### src/rtl/decode_if.sv
// decode_if: upstream/downstream handshake and decoded bundle of the decode stage
interface decode_if #(parameter int XLEN = 32);
    logic            in_valid;
    logic            in_ready;
    logic [31:0]     in_instr;
    logic [XLEN-1:0] in_pc;
    logic            flush;
    logic            out_valid;
    logic            out_ready;
    logic [XLEN-1:0] out_pc;
    logic [4:0]      rs1;
    logic [4:0]      rs2;
    logic [4:0]      rd;
    logic [XLEN-1:0] imm;
    logic [3:0]      alu_ctrl;
    logic            is_load;
    logic            is_store;
    logic            is_branch;
    logic            is_jump;
    logic            illegal;
    modport master (
        output in_valid, in_instr, in_pc, flush, out_ready,
        input  in_ready, out_valid, out_pc, rs1, rs2, rd, imm, alu_ctrl,
               is_load, is_store, is_branch, is_jump, illegal
    );
    modport slave (
        input  in_valid, in_instr, in_pc, flush, out_ready,
        output in_ready, out_valid, out_pc, rs1, rs2, rd, imm, alu_ctrl,
               is_load, is_store, is_branch, is_jump, illegal
    );
endinterface

### src/rtl/decode_stage.sv
// decode_stage: RV32I decoder behind a main register plus one-entry skid buffer
module decode_stage #(
    parameter int XLEN          = 32,
    parameter bit ILLEGAL_CHECK = 1'b1
) (
    input logic     clk,
    input logic     rst,
    decode_if.slave bus
);
    localparam logic [6:0] OP_LUI   = 7'b0110111;
    localparam logic [6:0] OP_AUIPC = 7'b0010111;
    localparam logic [6:0] OP_JAL   = 7'b1101111;
    localparam logic [6:0] OP_JALR  = 7'b1100111;
    localparam logic [6:0] OP_BR    = 7'b1100011;
    localparam logic [6:0] OP_LD    = 7'b0000011;
    localparam logic [6:0] OP_ST    = 7'b0100011;
    localparam logic [6:0] OP_IMM   = 7'b0010011;
    localparam logic [6:0] OP_R     = 7'b0110011;
    localparam logic [6:0] OP_FENCE = 7'b0001111;
    localparam logic [6:0] OP_SYS   = 7'b1110011;
    typedef struct packed {
        logic [XLEN-1:0] pc;
        logic [XLEN-1:0] imm;
        logic [4:0]      rs1;
        logic [4:0]      rs2;
        logic [4:0]      rd;
        logic [3:0]      alu;
        logic            ld;
        logic            st;
        logic            br;
        logic            jmp;
        logic            ill;
    } bundle_t;
    logic [31:0] ins;
    logic [6:0]  op;
    logic [6:0]  f7;
    logic [2:0]  f3;
    logic        alt;
    logic        bad;
    logic        ill;
    logic [3:0]  alu_f3;
    logic [3:0]  alu_raw;
    logic [31:0] imm32;
    bundle_t     dec;
    bundle_t     main_q, main_d, skid_q, skid_d;
    logic        main_v_q, main_v_d, skid_v_q, skid_v_d;
    logic        acc, cons, load_main;
    assign ins = bus.in_instr;
    assign op  = ins[6:0];
    assign f3  = ins[14:12];
    assign f7  = ins[31:25];
    assign alt = f7 == 7'b0100000;
    always_comb begin
        alu_f3  = f3 == 3'd0 ? 4'd0 : f3 == 3'd1 ? 4'd5 : f3 == 3'd2 ? 4'd8 : f3 == 3'd3 ? 4'd9 :
                  f3 == 3'd4 ? 4'd2 : f3 == 3'd5 ? (alt ? 4'd7 : 4'd6) : f3 == 3'd6 ? 4'd3 : 4'd4;
        alu_raw = op == OP_R   ? ((f3 == 3'd0 && alt) ? 4'd1 : alu_f3) :
                  op == OP_IMM ? alu_f3 :
                  op == OP_BR  ? (f3[2] ? (f3[1] ? 4'd9 : 4'd8) : 4'd1) : 4'd0;
        // Opcodes with instr[1:0] != 2'b11 never match a listed group, so they fall to the last arm
        bad     = op == OP_R    ? !(f7 == 7'd0 || (alt && (f3 == 3'd0 || f3 == 3'd5))) :
                  op == OP_IMM  ? (f3 == 3'd1 && f7 != 7'd0) || (f3 == 3'd5 && f7 != 7'd0 && !alt) :
                  op == OP_LD   ? (f3 == 3'd3 || f3[2:1] == 2'b11) :
                  op == OP_ST   ? f3 > 3'd2 :
                  op == OP_BR   ? f3[2:1] == 2'b01 :
                  op == OP_JALR ? f3 != 3'd0 :
                  !(op inside {OP_LUI, OP_AUIPC, OP_JAL, OP_FENCE, OP_SYS});
        ill     = ILLEGAL_CHECK && bad;
        imm32   = (op == OP_LD || op == OP_IMM || op == OP_JALR) ? {{20{ins[31]}}, ins[31:20]} :
                  op == OP_ST ? {{20{ins[31]}}, ins[31:25], ins[11:7]} :
                  op == OP_BR ? {{20{ins[31]}}, ins[7], ins[30:25], ins[11:8], 1'b0} :
                  (op == OP_LUI || op == OP_AUIPC) ? {ins[31:12], 12'b0} :
                  op == OP_JAL ? {{12{ins[31]}}, ins[19:12], ins[20], ins[30:21], 1'b0} : 32'd0;
        dec.pc  = bus.in_pc;
        dec.imm = {{(XLEN-31){imm32[31]}}, imm32[30:0]};
        dec.rs1 = ins[19:15];
        dec.rs2 = ins[24:20];
        dec.rd  = ins[11:7];
        dec.alu = ill ? 4'd0 : alu_raw;
        dec.ld  = !ill && op == OP_LD;
        dec.st  = !ill && op == OP_ST;
        dec.br  = !ill && op == OP_BR;
        dec.jmp = !ill && (op == OP_JAL || op == OP_JALR);
        dec.ill = ill;
    end
    assign acc       = bus.in_valid && !skid_v_q;
    assign cons      = main_v_q && bus.out_ready;
    assign load_main = !main_v_q || cons;
    // Skid can only be full while main is full, so an accept never coincides with a skid-to-main move
    always_comb begin
        main_v_d = !bus.flush && (load_main ? (skid_v_q || acc) : 1'b1);
        skid_v_d = !bus.flush && !load_main && (skid_v_q || acc);
        main_d   = !load_main ? main_q : skid_v_q ? skid_q : acc ? dec : main_q;
        skid_d   = (!load_main && acc) ? dec : skid_q;
    end
    always_ff @(posedge clk or posedge rst) begin
        if (rst) begin
            main_v_q <= 1'b0;
            skid_v_q <= 1'b0;
            main_q   <= '0;
            skid_q   <= '0;
        end else begin
            main_v_q <= main_v_d;
            skid_v_q <= skid_v_d;
            main_q   <= main_d;
            skid_q   <= skid_d;
        end
    end
    assign bus.in_ready  = !skid_v_q;
    assign bus.out_valid = main_v_q;
    assign bus.out_pc    = main_q.pc;
    assign bus.imm       = main_q.imm;
    assign bus.rs1       = main_q.rs1;
    assign bus.rs2       = main_q.rs2;
    assign bus.rd        = main_q.rd;
    assign bus.alu_ctrl  = main_q.alu;
    assign bus.is_load   = main_q.ld;
    assign bus.is_store  = main_q.st;
    assign bus.is_branch = main_q.br;
    assign bus.is_jump   = main_q.jmp;
    assign bus.illegal   = main_q.ill;
endmodule

### src/flat_wrapper.sv
// flat-port wrapper written by rule: the top's interface ports become plain ports
module decode_stage_flat 
#(
    parameter int XLEN          = 32,
    parameter bit ILLEGAL_CHECK = 1'b1
)
  (clk, rst, bus_in_valid, bus_in_instr, bus_in_pc, bus_flush, bus_out_ready, bus_in_ready, bus_out_valid, bus_out_pc, bus_rs1, bus_rs2, bus_rd, bus_imm, bus_alu_ctrl, bus_is_load, bus_is_store, bus_is_branch, bus_is_jump, bus_illegal);
  decode_if #(.XLEN(XLEN)) bus_i ();
  input logic clk;
  input logic rst;
  input wire logic [$bits(bus_i.in_valid)-1:0] bus_in_valid;
  input wire logic [$bits(bus_i.in_instr)-1:0] bus_in_instr;
  input wire logic [$bits(bus_i.in_pc)-1:0] bus_in_pc;
  input wire logic [$bits(bus_i.flush)-1:0] bus_flush;
  input wire logic [$bits(bus_i.out_ready)-1:0] bus_out_ready;
  output wire logic [$bits(bus_i.in_ready)-1:0] bus_in_ready;
  output wire logic [$bits(bus_i.out_valid)-1:0] bus_out_valid;
  output wire logic [$bits(bus_i.out_pc)-1:0] bus_out_pc;
  output wire logic [$bits(bus_i.rs1)-1:0] bus_rs1;
  output wire logic [$bits(bus_i.rs2)-1:0] bus_rs2;
  output wire logic [$bits(bus_i.rd)-1:0] bus_rd;
  output wire logic [$bits(bus_i.imm)-1:0] bus_imm;
  output wire logic [$bits(bus_i.alu_ctrl)-1:0] bus_alu_ctrl;
  output wire logic [$bits(bus_i.is_load)-1:0] bus_is_load;
  output wire logic [$bits(bus_i.is_store)-1:0] bus_is_store;
  output wire logic [$bits(bus_i.is_branch)-1:0] bus_is_branch;
  output wire logic [$bits(bus_i.is_jump)-1:0] bus_is_jump;
  output wire logic [$bits(bus_i.illegal)-1:0] bus_illegal;
  assign bus_i.in_valid = bus_in_valid;
  assign bus_i.in_instr = bus_in_instr;
  assign bus_i.in_pc = bus_in_pc;
  assign bus_i.flush = bus_flush;
  assign bus_i.out_ready = bus_out_ready;
  assign bus_in_ready = bus_i.in_ready;
  assign bus_out_valid = bus_i.out_valid;
  assign bus_out_pc = bus_i.out_pc;
  assign bus_rs1 = bus_i.rs1;
  assign bus_rs2 = bus_i.rs2;
  assign bus_rd = bus_i.rd;
  assign bus_imm = bus_i.imm;
  assign bus_alu_ctrl = bus_i.alu_ctrl;
  assign bus_is_load = bus_i.is_load;
  assign bus_is_store = bus_i.is_store;
  assign bus_is_branch = bus_i.is_branch;
  assign bus_is_jump = bus_i.is_jump;
  assign bus_illegal = bus_i.illegal;
  decode_stage #(.XLEN(XLEN), .ILLEGAL_CHECK(ILLEGAL_CHECK)) u_core (.clk(clk), .rst(rst), .bus(bus_i));
endmodule
### config.mk
export PLATFORM = ihp-sg13g2
export DESIGN_NAME = decode_stage_flat
export DESIGN_NICKNAME = d
export VERILOG_FILES = /design/src/rtl/decode_if.sv /design/src/rtl/decode_stage.sv /design/src/flat_wrapper.sv
export SDC_FILE = /design/constraint.sdc
export NUM_CORES = 1
export LEC_CHECK = 0
export CELL_PAD_IN_SITES_DETAIL_PLACEMENT = 0
export CELL_PAD_IN_SITES_GLOBAL_PLACEMENT = 1
export CORE_MARGIN = 20
export CORE_UTILIZATION = 50
export DETAILED_ROUTE_END_ITERATION = 10
export DONT_BUFFER_PORTS = 1
export PLACE_DENSITY = 0.81
export SYNTH_ARGS = -nofsm -noshare
export SYNTH_HDL_FRONTEND = slang
export SYNTH_SLANG_ARGS = --single-unit
### constraint.sdc
create_clock -name clk -period 4.5 [get_ports clk]
set_clock_uncertainty 0.15 [all_clocks]
set_input_delay 0.45 -clock clk [delete_from_list [all_inputs] [get_ports clk]]
set_output_delay 0.45 -clock clk [all_outputs]
set_load 0.02 [all_outputs]
Word level (Yosys, flattened, before mapping)

Cells that the tools add are included.

Magnitude comparators: 1
Equal/unequal tests: 20
Mux-type cells: 29
Reductions and logical operators: 40

Operator list:

| operator             | count |
|---|---|
| $mux W88             | 2 |
| $mux W32             | 5 |
| $mux W4              | 12 |
| $eq A7 B6 Y1 const B | 4 |
| $eq A7 B7 Y1 const B | 4 |
| $logic_and A1 B1 Y1  | 15 |
| $eq A7 B5 Y1 const B | 2 |
| $logic_or A1 B1 Y1   | 10 |
| $eq A3 B3 Y1 const B | 3 |
| $mux W1              | 9 |
| $logic_not A1 Y1     | 8 |
| $eq A7 B2 Y1 const B | 1 |
| $eq A7 B4 Y1 const B | 1 |
| $logic_not A7 Y1     | 1 |
| $reduce_bool A7 Y1   | 1 |
| $eq A3 B2 Y1 const B | 2 |
| $reduce_bool A5 Y1   | 1 |
| $eq A3 B1 Y1 const B | 1 |
| $gt A3 B2 Y1 const B | 1 |
| $logic_not A3 Y1     | 1 |
| $mux W3              | 1 |
| $reduce_bool A3 Y1   | 1 |
| $eq A2 B1 Y1 const B | 1 |
| $eq A2 B2 Y1 const B | 1 |
| 2 further kinds      | 2 |

Register bits after elaboration: 178
Output and inout port bits: 90
Logic and storage cells: 114

Logic depth before layout (Yosys ltp)

Gate-level depths: netlist (run 1).

Depth in word-level cells: 13
Depth in mapped cells: 9
Depth with buffers taken out: 6

Worst setup path after synthesis (run 1)

Ideal clock, no wire load.

Path type: in2reg
From: input port bus_in_instr[2]
To: register u_core.main_q (netlist bit u_core.bus.alu_ctrl[0])
Setup time: 0.127 ns
Data arrival time: 1.338 ns
Data required time: 4.223 ns
Slack: 2.885 ns
Stages on the path: 8
Path buffers: 2
Path through: nand3b_1 buf_4 nor4_2 nor2b_2 a221oi_1 buf_4 or3_1 a22oi_1

Cells in the longest elaborated chain, start to end: 12
Elaborated cells on any way between the ends: 25

Ends and longest elaborated chain:

| what                                       | RTL line            | RTL |
|---|---|---|
| from (decl)                                | flat_wrapper.sv:12  | `input wire logic [$bits(bus_i.in_instr)-1:0] bus_in_instr;` |
| $eq A7 B6 Y1, or another cell as far along | decode_stage.sv:66  | `!(op inside {OP_LUI, OP_AUIPC, OP_JAL, OP_FENCE, OP_SYS});` |
| $reduce_bool A5 Y1                         | decode_stage.sv:66  |  |
| $logic_not A1 Y1                           | decode_stage.sv:66  |  |
| $mux W1                                    | decode_stage.sv:65  | `op == OP_JALR ? f3 != 3'd0 :` |
| $mux W1                                    | decode_stage.sv:64  | `op == OP_BR ? f3[2:1] == 2'b01 :` |
| $mux W1                                    | decode_stage.sv:63  | `op == OP_ST ? f3 > 3'd2 :` |
| $mux W1                                    | decode_stage.sv:62  | `op == OP_LD ? (f3 == 3'd3 \|\| f3[2:1] == 2'b11) :` |
| $mux W1                                    | decode_stage.sv:61  | `op == OP_IMM ? (f3 == 3'd1 && f7 != 7'd0) \|\| (f3 == 3'd5 && f7 != 7'd0 && !alt) :` |
| $mux W1                                    | decode_stage.sv:60  | `bad = op == OP_R ? !(f7 == 7'd0 \|\| (alt && (f3 == 3'd0 \|\| f3 == 3'd5))) :` |
| $mux W4 *                                  | decode_stage.sv:78  | `dec.alu = ill ? 4'd0 : alu_raw;` |
| $mux W88 * (2 in a row)                    | decode_stage.sv:92  | `main_d = !load_main ? main_q : skid_v_q ? skid_q : acc ? dec : main_q;` |
| to (signal assigned)                       | decode_stage.sv:104 | `main_q <= main_d;` |
| to (decl)                                  | decode_stage.sv:45  | `bundle_t main_q, main_d, skid_q, skid_d;` |

Every way passes the cells marked *; elsewhere a longest branch is shown, timed or not. The select of a mux whose other input is x is not followed.
A chain may end at the register's enable or synchronous reset.

Worst setup path after layout (run 1)

From: register u_core.skid_v_q
To: register u_core.skid_q[39] (netlist name)

Cells in the longest elaborated chain, start to end: 3

Ends and longest elaborated chain:

| what                   | RTL line            | RTL |
|---|---|---|
| from (decl)            | decode_stage.sv:46  | `logic main_v_q, main_v_d, skid_v_q, skid_v_d;` |
| from (signal assigned) | decode_stage.sv:103 | `skid_v_q <= skid_v_d;` |
| $logic_not A1 Y1       | decode_stage.sv:85  | `assign acc = bus.in_valid && !skid_v_q;` |
| $logic_and A1 B1 Y1    | decode_stage.sv:85  |  |
| $logic_and A1 B1 Y1    | decode_stage.sv:93  | `skid_d = (!load_main && acc) ? dec : skid_q;` |
| to (signal assigned)   | decode_stage.sv:105 | `skid_q <= skid_d;` |
| to (decl)              | decode_stage.sv:45  |  |

Every way passes these cells.

==> flow_metrics.py, run 1 <==
metrics = {
    "timing": {
        "hold_viol": 0,
        "finalWorstPathRequiredPeriod_ns": 2.02,
        "drv_fanout": 1,
        "slew_viol_final": 0,
        "setup_tns_ns": 0,
        "relSlewSlack": 0.808,
        "tightest_slew_ns": 0.483,
        "setup_viol": 0,
        "rsz0062_at_grt": "no",
        "holdWs_ns": 0.0389,
        "clock.fmax_mhz": 495,
        "period_share": 0.449,
    },
    "finish": {
        "finalCoreUtilization": 0.570,
        "final_cell_mix": "dfrbpq_1, nand2_1, o21ai_1, buf_1, mux2_1",
        "final_net_count": 961,
        "num_antenna_cells": 0,
        "area_growth_pct": 11.4,
        "final_common_cell": "dfrbpq_1",
        "drive_gt1_frac": 0.0608,
    },
    "clocking": {
        "root_buffer": "buf_8",
        "cts_setup_buffers": 0,
        "numCtsBuffers": 49,
        "cts.sinks": 178,
        "cts_buffer_depth": 3,
        "hold_buffers": 1,
        "cts_tree": "done",
        "clk_pin_slew_ns": 0.03,
        "cts-htree-levels": 5,
        "cts_resized": 0,
        "clk_latency_ns": 0.37,
    },
    "detailed_routing": {
        "viasPerCell": 6.94,
        "wl_metal2_um": 16400,
        "wl_um": 31100,
        "drc": 0,
        "ant_nets": 0,
        "vias": 6277,
        "first_pass_iters": 4,
        "drtIter0Drc": 276,
        "wl_metal3_um": 13900,
        "wire_per_inst_um": 34.4,
        "wl_metal4_um": 749,
    },
    "pwr": {
        "peakVddDrop_uv": 2110,
        "cellLeakagePower_uw": 0.907,
        "power.density_nw_per_um2": 252,
    },
    "yosys": {
        "synth_top_area_cell": "dfrbpq_1",
        "synthDistinctLibCells": 31,
        "yosysSeqAreaShare": 0.578,
        "syn_area_um2": 15100,
        "synthFlopType": "dfrbpq_1",
        "synthCells": 809,
        "ys_ff_latch": 178,
        "ys.warnings.count": 1,
        "synth_fp_nets": 878,
        "netlist.area_leader.share": 0.578,
        "avgSynthCellArea_um2": 18.7,
        "synth_area_leaders": "dfrbpq_1, mux2_1, o21ai_1",
    },
    "die": {
        "taps": 0,
        "core_um2": 29500,
        "fp-row-count": 45,
        "die_w_um": 214,
        "die_y_um": 214,
        "die-area_um2": 45700,
        "initial_utilization": 0.512,
        "io_pins": 159,
    },
    "global_routing": {
        "antenna_found_initial": 0,
        "first_global_vias": 6375,
        "grt_max_degree": 23,
        "gr-usage-all-layers": 0.0900,
        "grt_pass1_wl_um": 46500,
        "grt_overflow_total": 0,
    },
    "min_path": {
        "hold_class": "in2reg",
    },
    "setup_path": {
        "worstSetupPathType": "reg2reg",
        "cpMostUsedCell": "buf_1",
        "endpoint_kind": "flip-flop",
        "crit_path_max_fanout": 8,
        "cp.arrival_ns": 2.10,
        "cpMaxStageDelayCell": "nand3_1",
        "cp.required_ns": 4.59,
        "cpPeakStageDelay_ns": 0.30,
        "crit_path_cell_trace": "buf_1 -> inv_1 -> nand3_1 -> buf_1 -> buf_1 -> buf_1 -> buf_1 -> buf_1 -> o21ai_1",
        "crit_path_start_kind": "flip-flop",
    },
    "status": {
        "violations": "fanout limit",
        "status": "complete, but fails checks",
    },
    "placed_design": {
        "portBuffers": 0,
        "gp_congestion": 0.516,
        "place_hpwl_um": 24400,
    },
    "flow_run": {
        "drv_cap": 0,
    },
}
[sequential cells by signal, summed over array words and instances (netlist names), 4 cells and up]
signal and cells:
u_core.skid_q 88, u_core.bus.imm 32, u_core.bus.out_pc 32, u_core.bus.rd 5, u_core.bus.rs1 5, u_core.bus.rs2 5, u_core.bus.alu_ctrl 4
[cells by family after synthesis]
| kind of cell | Yosys count | share of synthesized area |
|---|---|---|
| AOI/OAI and AO/OA | 225 | 0.141 |
| DFF | 178 | 0.578 |
| buffers and inverters | 80 | 0.0434 |
| xor gates and xnor gates | 1 | 0.000962 |
| and+or+nand+nor | 243 | 0.138 |
| muxes | 82 | 0.0986 |
[power breakdown]
group | internal (uW) | switching (uW) | total [uW]
Sequential | 2360 | 106 | 2460
Combinational | 102 | 107 | 209
Clock | 1060 | 508 | 1570
[layout make-up]
type,instances,area [um2]
fillers,1486,12700
multi-input cells,551,5710
repair buffers,99,728
clock buffers,49,1500
inverters,13,70.8
flip-flops and latches,178,8720
clock inverters,14,76.2
[final timing paths]
path	from	end	slack, ns	cells after the start
min in group asynchronous	rst	u_core.bus.out_valid	0.09	1
worst max register to register	u_core.skid_v_q	u_core.skid_q[39]	2.48	9
worst min register to register	u_core.skid_q[51]	u_core.skid_q[51]	0.13	2
worst max-delay path	u_core.skid_v_q	u_core.skid_q[39]	2.48	9
worst min-delay path	bus_in_instr[14]	u_core.skid_q[6]	0.04	2
max in group asynchronous	rst	u_core.bus.imm[10]	2.86	6
[worst max-delay path: cells and delay by family, from the launching register on]
family	cells	cell delay (ns)
simple gates	1	0.30
flops	1	0.22
compound gates	1	0.12
buf+inv	7	1.08
[synthesized netlist by cell type (5+ instances only)]
cell,count
dfrbpq_1,178
nand2_1,130
o21ai_1,126
mux2_1,82
a21oi_1,59
and2_1,51
buf_1,49
a22oi_1,31
inv_1,13
buf_2,11
nor2_1,9
a21o_1,7
nand3_1,7
and3_1,5
nand3b_1,5
nand4_1,5
nor3_1,5
nor4_1,5
[routing by layer]
layer | global-route usage | part of all wire | up-vias
Metal1 | - | - | 3132
Metal2 | 0.227 | 0.53 | 3005
Metal3 | 0.142 | 0.45 | 140
Metal4 | 0.000879 | 0.024 | 0
Metal5 | 0 | 0 | -
[through the flow]
| stage | setup slack [ns] | instances | power, uW | area (um2) |
|---|---|---|---|---|
| detailed placement | 2.36 | 840 | 2690 | 15200 |
| floorplan | 0.669 | 809 | 2640 | 15100 |
| finish | 2.48 | 904 | 4240 | 16800 |
| global route | 2.28 | 904 | 4370 | 16800 |
| CTS | 2.48 | 904 | 4260 | 16800 |
| global placement | 2.43 | 840 | 2670 | 15200 |
(Power assumes the default switching activity.)
==> run 2, diff against run 1 <==
--- a/config.mk
+++ b/config.mk
@@ -8,10 +8,10 @@
 export CELL_PAD_IN_SITES_DETAIL_PLACEMENT = 0
 export CELL_PAD_IN_SITES_GLOBAL_PLACEMENT = 1
 export CORE_MARGIN = 20
-export CORE_UTILIZATION = 50
+export CORE_UTILIZATION = 45
 export DETAILED_ROUTE_END_ITERATION = 10
 export DONT_BUFFER_PORTS = 1
-export PLACE_DENSITY = 0.81
+export PLACE_DENSITY = 0.76
 export SYNTH_ARGS = -nofsm -noshare
 export SYNTH_HDL_FRONTEND = slang
 export SYNTH_SLANG_ARGS = --single-unit
==> constraint.sdc (replaced) <==
create_clock -name clk -period 1.77 [get_ports clk]
set_clock_uncertainty 0.15 [all_clocks]
set_input_delay 0.177 -clock clk [delete_from_list [all_inputs] [get_ports clk]]
set_output_delay 0.177 -clock clk [all_outputs]
set_load 0.02 [all_outputs]
==> run 2 against run 1 <==
Effect of this change:
- the run still ends with fanout limit unresolved
- hold slack got worse by 0.024 ns
- first-iteration DRC count up 9.8%
- sequential share of layout area decreased by 3.8 points
==> flow_metrics.py, run 2 (synthesis gave the netlist of run 1 again) <==
metrics = {
    "die": {
        "initial_utilization": 0.464,
        "fp-row-count": 47,
        "die_y_um": 223,
        "taps": 0,
        "core_um2": 32500,
        "die-area_um2": 49800,
        "io_pins": 159,
        "die_w_um": 223,
    },
    "timing": {
        "setup_tns_ns": 0,
        "clock.fmax_mhz": 621,
        "period_share": 0.909,
        "drv_fanout": 1,
        "tightest_slew_ns": 0.306,
        "relSlewSlack": 0.878,
        "setup_viol": 0,
        "rsz0062_at_grt": "no",
        "finalWorstPathRequiredPeriod_ns": 1.61,
        "holdWs_ns": 0.0150,
        "hold_viol": 0,
        "slew_viol_final": 0,
    },
    "global_routing": {
        "grt_overflow_total": 0,
        "gr-usage-all-layers": 0.0910,
        "grt_pass1_wl_um": 51100,
        "antenna_found_initial": 0,
        "first_global_vias": 6835,
        "grt_max_degree": 22,
    },
    "min_path": {
        "hold_class": "in2reg",
        "hold_end": "u_core.skid_q[1]",
        "hp-start": "bus_in_instr[5]",
        "holdPathStages": 4,
    },
    "placed_design": {
        "portBuffers": 0,
        "gp_congestion": 0.538,
        "place_hpwl_um": 25700,
    },
    "finish": {
        "num_antenna_cells": 0,
        "largest_reg_flops": 88,
        "multi_input_area_um2": 5710,
        "final_net_count": 1053,
        "finalCoreUtilization": 0.559,
        "final_cell_mix": "dfrbpq_1, nand2_1, o21ai_1, buf_1, mux2_1",
        "area_growth_pct": 20.3,
        "seq_area_um2": 8720,
        "fill_cells": 1689,
        "drive_gt1_frac": 0.0713,
        "final_common_cell": "dfrbpq_1",
        "top_register": "u_core.skid_q",
    },
    "clocking": {
        "clk_pin_slew_ns": 0.03,
        "root_buffer": "buf_8",
        "cts_buffer_depth": 3,
        "cts_tree": "done",
        "clk_latency_ns": 0.37,
        "numCtsBuffers": 49,
        "cts_resized": 0,
        "cts-htree-levels": 5,
        "cts.sinks": 178,
    },
    "status": {
        "violations": "fanout limit",
        "status": "complete, but fails checks",
    },
    "setup_path": {
        "endpoint_kind": "flip-flop",
        "worstSetupPathType": "in2reg",
        "cpPeakStageDelay_ns": 0.44,
        "cp.arrival_ns": 1.70,
        "r2r_start": "u_core.skid_v_q",
        "r2r-end": "u_core.bus.rs2[2]",
        "crit_path_cell_trace": "dlygate4sd3_1 -> inv_1 -> nor4_2 -> dlygate4sd3_1 -> a22oi_1 -> or3_1 -> a22oi_1",
        "cp.required_ns": 1.86,
        "reg2reg_depth": 7,
        "crit_path_max_fanout": 6,
        "reg2reg_setup_slack_ns": 0.24,
        "cpMaxStageDelayCell": "dlygate4sd3_1",
        "crit_path_start_kind": "input pin",
    },
    "pwr": {
        "cellLeakagePower_uw": 1.03,
        "peakVddDrop_uv": 15500,
        "p_total_uw": 10900,
        "power.density_nw_per_um2": 603,
    },
    "detailed_routing": {
        "vias": 6709,
        "wl_metal3_um": 15500,
        "drc": 0,
        "viasPerCell": 6.74,
        "ant_nets": 0,
        "wire_per_inst_um": 34.4,
        "wl_metal4_um": 1230,
        "first_pass_iters": 4,
        "wl_metal2_um": 17500,
        "drtIter0Drc": 303,
        "wl_um": 34300,
    },
    "flow_run": {
        "drv_cap": 0,
    },
}
==> run 2: cell count changes in the layout (fill, tap and decap cells not counted) <==
| cell | before | now |
|---|---|---|
| buf_2 | 0 | 11 |
| buf_1 | 98 | 109 |
| buf_8 | 33 | 35 |
| inv_4 | 0 | 1 |
| inv_1 | 27 | 26 |
| buf_4 | 0 | 2 |
| dlygate4sd3_1 | 1 | 67 |
==> run 2: worst max-delay path, delay by kind of cell <==
family / cells / cell delay (ns)
buffers and inverters: 3 / 1.00
AO/OA/AOI/OAI: 2 / 0.19
AND/OR/NAND/NOR: 2 / 0.33
==> run 2: cell type report <==
class                      instances  area share
multi-input combinational        551       0.315
inverter                          13     0.00420
sequential                       178       0.480
timing repair buffer             191       0.114
clock inverter                    14     0.00420
clock buffer                      49      0.0829
==> run 2: worst max-delay path by stage <==
stage | from | end | slack (ns)
2_1_floorplan | bus_in_instr[2] | u_core.bus.alu_ctrl[0] | 0.43
3_3_place_gp | bus_in_instr[2] | u_core.bus.is_jump | 0.21
3_5_place_dp | bus_in_instr[2] | u_core.bus.alu_ctrl[0] | 0.18
4_1_cts | u_core.skid_v_q | bus_in_ready | 0.1
5_1_grt | u_core.skid_v_q | bus_in_ready | 0.01
6_report | bus_in_instr[4] | u_core.bus.alu_ctrl[0] | 0.16
==> run 2: power breakdown <==
group	total (uW)	internal, uW	switching [uW]
Sequential	6260	5990	267
Clock	4000	2700	1300
Combinational	683	351	332
Total	10900	9050	1900
==> run 2: stage by stage <==
step | setup WS (ns) | instances | instance area (um2)
after floorplan | 0.428 | 809 | 15100
after global placement | 0.211 | 862 | 15400
after detailed placement | 0.178 | 863 | 15500
after CTS | 0.0953 | 993 | 18100
after global routing | 0.0111 | 996 | 18200
final | 0.161 | 996 | 18200
==> run 2: layer usage <==
layer   vias to the layer above  global-route usage  part of all wire
Metal5                        -                   0            0.0010
Metal4                        8             0.00347             0.036
Metal3                      207               0.146              0.45
Metal2                     3171               0.222              0.51
Metal1                     3323                   -                 -
==> run 2: repair_timing <==
action                    4_1_cts  5_1_grt
setup buffers                   0        0
hold buffers                   67        0
hold endpoints to repair      179        0
==> run 3, diff against run 2 <==
--- a/config.mk
+++ b/config.mk
@@ -8,10 +8,10 @@
 export CELL_PAD_IN_SITES_DETAIL_PLACEMENT = 0
 export CELL_PAD_IN_SITES_GLOBAL_PLACEMENT = 1
 export CORE_MARGIN = 20
-export CORE_UTILIZATION = 45
+export CORE_UTILIZATION = 25
 export DETAILED_ROUTE_END_ITERATION = 10
 export DONT_BUFFER_PORTS = 1
-export PLACE_DENSITY = 0.76
+export PLACE_DENSITY = 0.46
 export SYNTH_ARGS = -nofsm -noshare
 export SYNTH_HDL_FRONTEND = slang
 export SYNTH_SLANG_ARGS = --single-unit
==> run 3 against run 2 <==
Effect of this change:
- the flow still finishes with violations (fanout limit)
- via count fell by 3.7%
- clock-buffer cell count did not move
- final area rose by 1.3%
- first-iteration DRC count fell by 26%
- sequential power barely moved
- flip-flop and latch count did not move
==> flow_metrics.py, run 3 (synthesis gave the netlist of run 1 again) <==
metrics = {
    "die": {
        "die-area_um2": 81600,
        "core_um2": 59300,
        "die_w_um": 286,
        "taps": 0,
        "fp-row-count": 64,
        "io_pins": 159,
        "initial_utilization": 0.254,
        "die_y_um": 286,
    },
    "setup_path": {
        "cp.required_ns": 1.87,
        "cp.arrival_ns": 1.72,
        "crit_path_start_kind": "input pin",
        "worstSetupPathType": "in2reg",
        "reg2reg_setup_slack_ns": 0.20,
        "endpoint_kind": "flip-flop",
        "crit_path_max_fanout": 7,
    },
    "detailed_routing": {
        "vias": 6458,
        "wire_per_inst_um": 37.4,
        "ant_nets": 0,
        "first_pass_iters": 4,
        "viasPerCell": 6.36,
        "wl_um": 38000,
        "drtIter0Drc": 224,
        "drc": 0,
    },
    "finish": {
        "largest_reg_flops": 88,
        "final_common_cell": "dfrbpq_1",
        "drive_gt1_frac": 0.0808,
        "top_register": "u_core.skid_q",
        "final_net_count": 1072,
        "layout.cells.non_filler": 1015,
        "area_growth_pct": 21.8,
        "num_antenna_cells": 0,
        "final_cell_mix": "dfrbpq_1, nand2_1, o21ai_1, buf_1, mux2_1",
    },
    "timing": {
        "hold_viol": 0,
        "slew_viol_final": 0,
        "setup_viol": 0,
        "rsz0062_at_grt": "no",
        "tightest_slew_ns": 0.401,
        "relSlewSlack": 0.840,
        "clock.fmax_mhz": 616,
        "finalWorstPathRequiredPeriod_ns": 1.62,
        "drv_fanout": 1,
        "period_share": 0.917,
        "setup_ws_ns": 0.147,
        "setup_tns_ns": 0,
    },
    "status": {
        "status": "complete, but fails checks",
        "violations": "fanout limit",
    },
    "placed_design": {
        "place_hpwl_um": 28500,
        "portBuffers": 0,
        "gp_congestion": 0.499,
        "dp_cells": 879,
        "dp_slack_ns": 0.0992,
    },
    "pwr": {
        "seqPwrFrac": 0.568,
        "p_comb_frac": 0.063,
        "internal-power_uw": 9060,
        "switchingPower_uw": 1950,
        "cellLeakagePower_uw": 2.67,
        "power.density_nw_per_um2": 599,
        "peakVddDrop_uv": 4740,
        "swShare": 0.177,
        "p_clk_frac": 0.370,
    },
    "global_routing": {
        "first_global_vias": 7031,
        "gr-usage-all-layers": 0.0616,
        "grt_max_degree": 22,
        "grt_overflow_total": 0,
        "grt_pass1_wl_um": 55500,
        "antenna_found_initial": 0,
    },
    "clocking": {
        "cts_tree": "done",
        "root_buffer": "buf_8",
        "cts-htree-levels": 5,
        "clk_pin_slew_ns": 0.03,
        "clk_latency_ns": 0.38,
        "numCtsBuffers": 49,
        "cts.sinks": 178,
        "cts_setup_buffers": 0,
        "cts_buffer_depth": 3,
    },
    "flow_run": {
        "drv_cap": 0,
    },
    "min_path": {
        "hold_class": "in2reg",
    },
}
run 3: final timing paths:
kind | from | end | cells after the start
setup / recovery | bus_in_instr[13] | u_core.bus.alu_ctrl[1] | 6
hold / removal | bus_in_instr[6] | u_core.bus.is_branch | 3
setup reg to reg | u_core.skid_v_q | u_core.bus.alu_ctrl[1] | 5
hold reg to reg | u_core.skid_q[26] | u_core.skid_q[26] | 2
max in group asynchronous | rst | u_core.bus.out_pc[7] | 5
min in group asynchronous | rst | u_core.skid_v_q | 3
run 3: layout make-up:
type | instances | area [um2]
clock buffers | 49 | 1500
inverters | 13 | 78.0
clock inverters | 14 | 76.2
fillers | 3920 | 41000
multi-input cells | 551 | 5710
repair buffers | 210 | 2290
flip-flops and latches | 178 | 8720
run 3: metal layers:
metal   global-route usage  wire length (um)  vias up
Metal5                   0                 0        -
Metal4             0.00133               450        0
Metal3               0.105             18100       55
Metal2               0.144             19400     3043
Metal1                   -                 -     3360
run 3: metrics by stage:
stage	hold WS, ns	util	power [uW]	area [um2]
floorplan	0.0797	-	6670	15100
global placement	0.0844	0.264	6870	15600
detailed placement	0.0836	0.264	6870	15600
CTS	0.00467	0.309	11100	18300
global route	0.0210	0.310	11400	18400
finish	0.0125	0.310	11000	18400
run 3: power groups by stage:
stage | Sequential, uW | Clock [uW] | Combinational, uW
floorplan | 6230 | 0 | 436
global placement | 6310 | 0 | 566
detailed placement | 6310 | 0 | 561
CTS | 6260 | 4160 | 699
global route | 6290 | 4340 | 773
finish | 6250 | 4070 | 689
run 3: what timing repair did:
| item | in CTS | in global routing |
|---|---|---|
| setup endpoints to repair | 0 | 2 |
| resized for setup | 0 | 2 |
| endpoints found under the hold margin | 179 | 1 |
| hold buffers | 69 | 1 |
run 3: critical path, cell delays in order:
cell and delay [ns]:
dlygate4sd3_1 0.47, nand2_1 0.07, dlygate4sd3_1 0.37, nand4_1 0.12
dlygate4sd3_1 0.43, a22oi_1 0.08
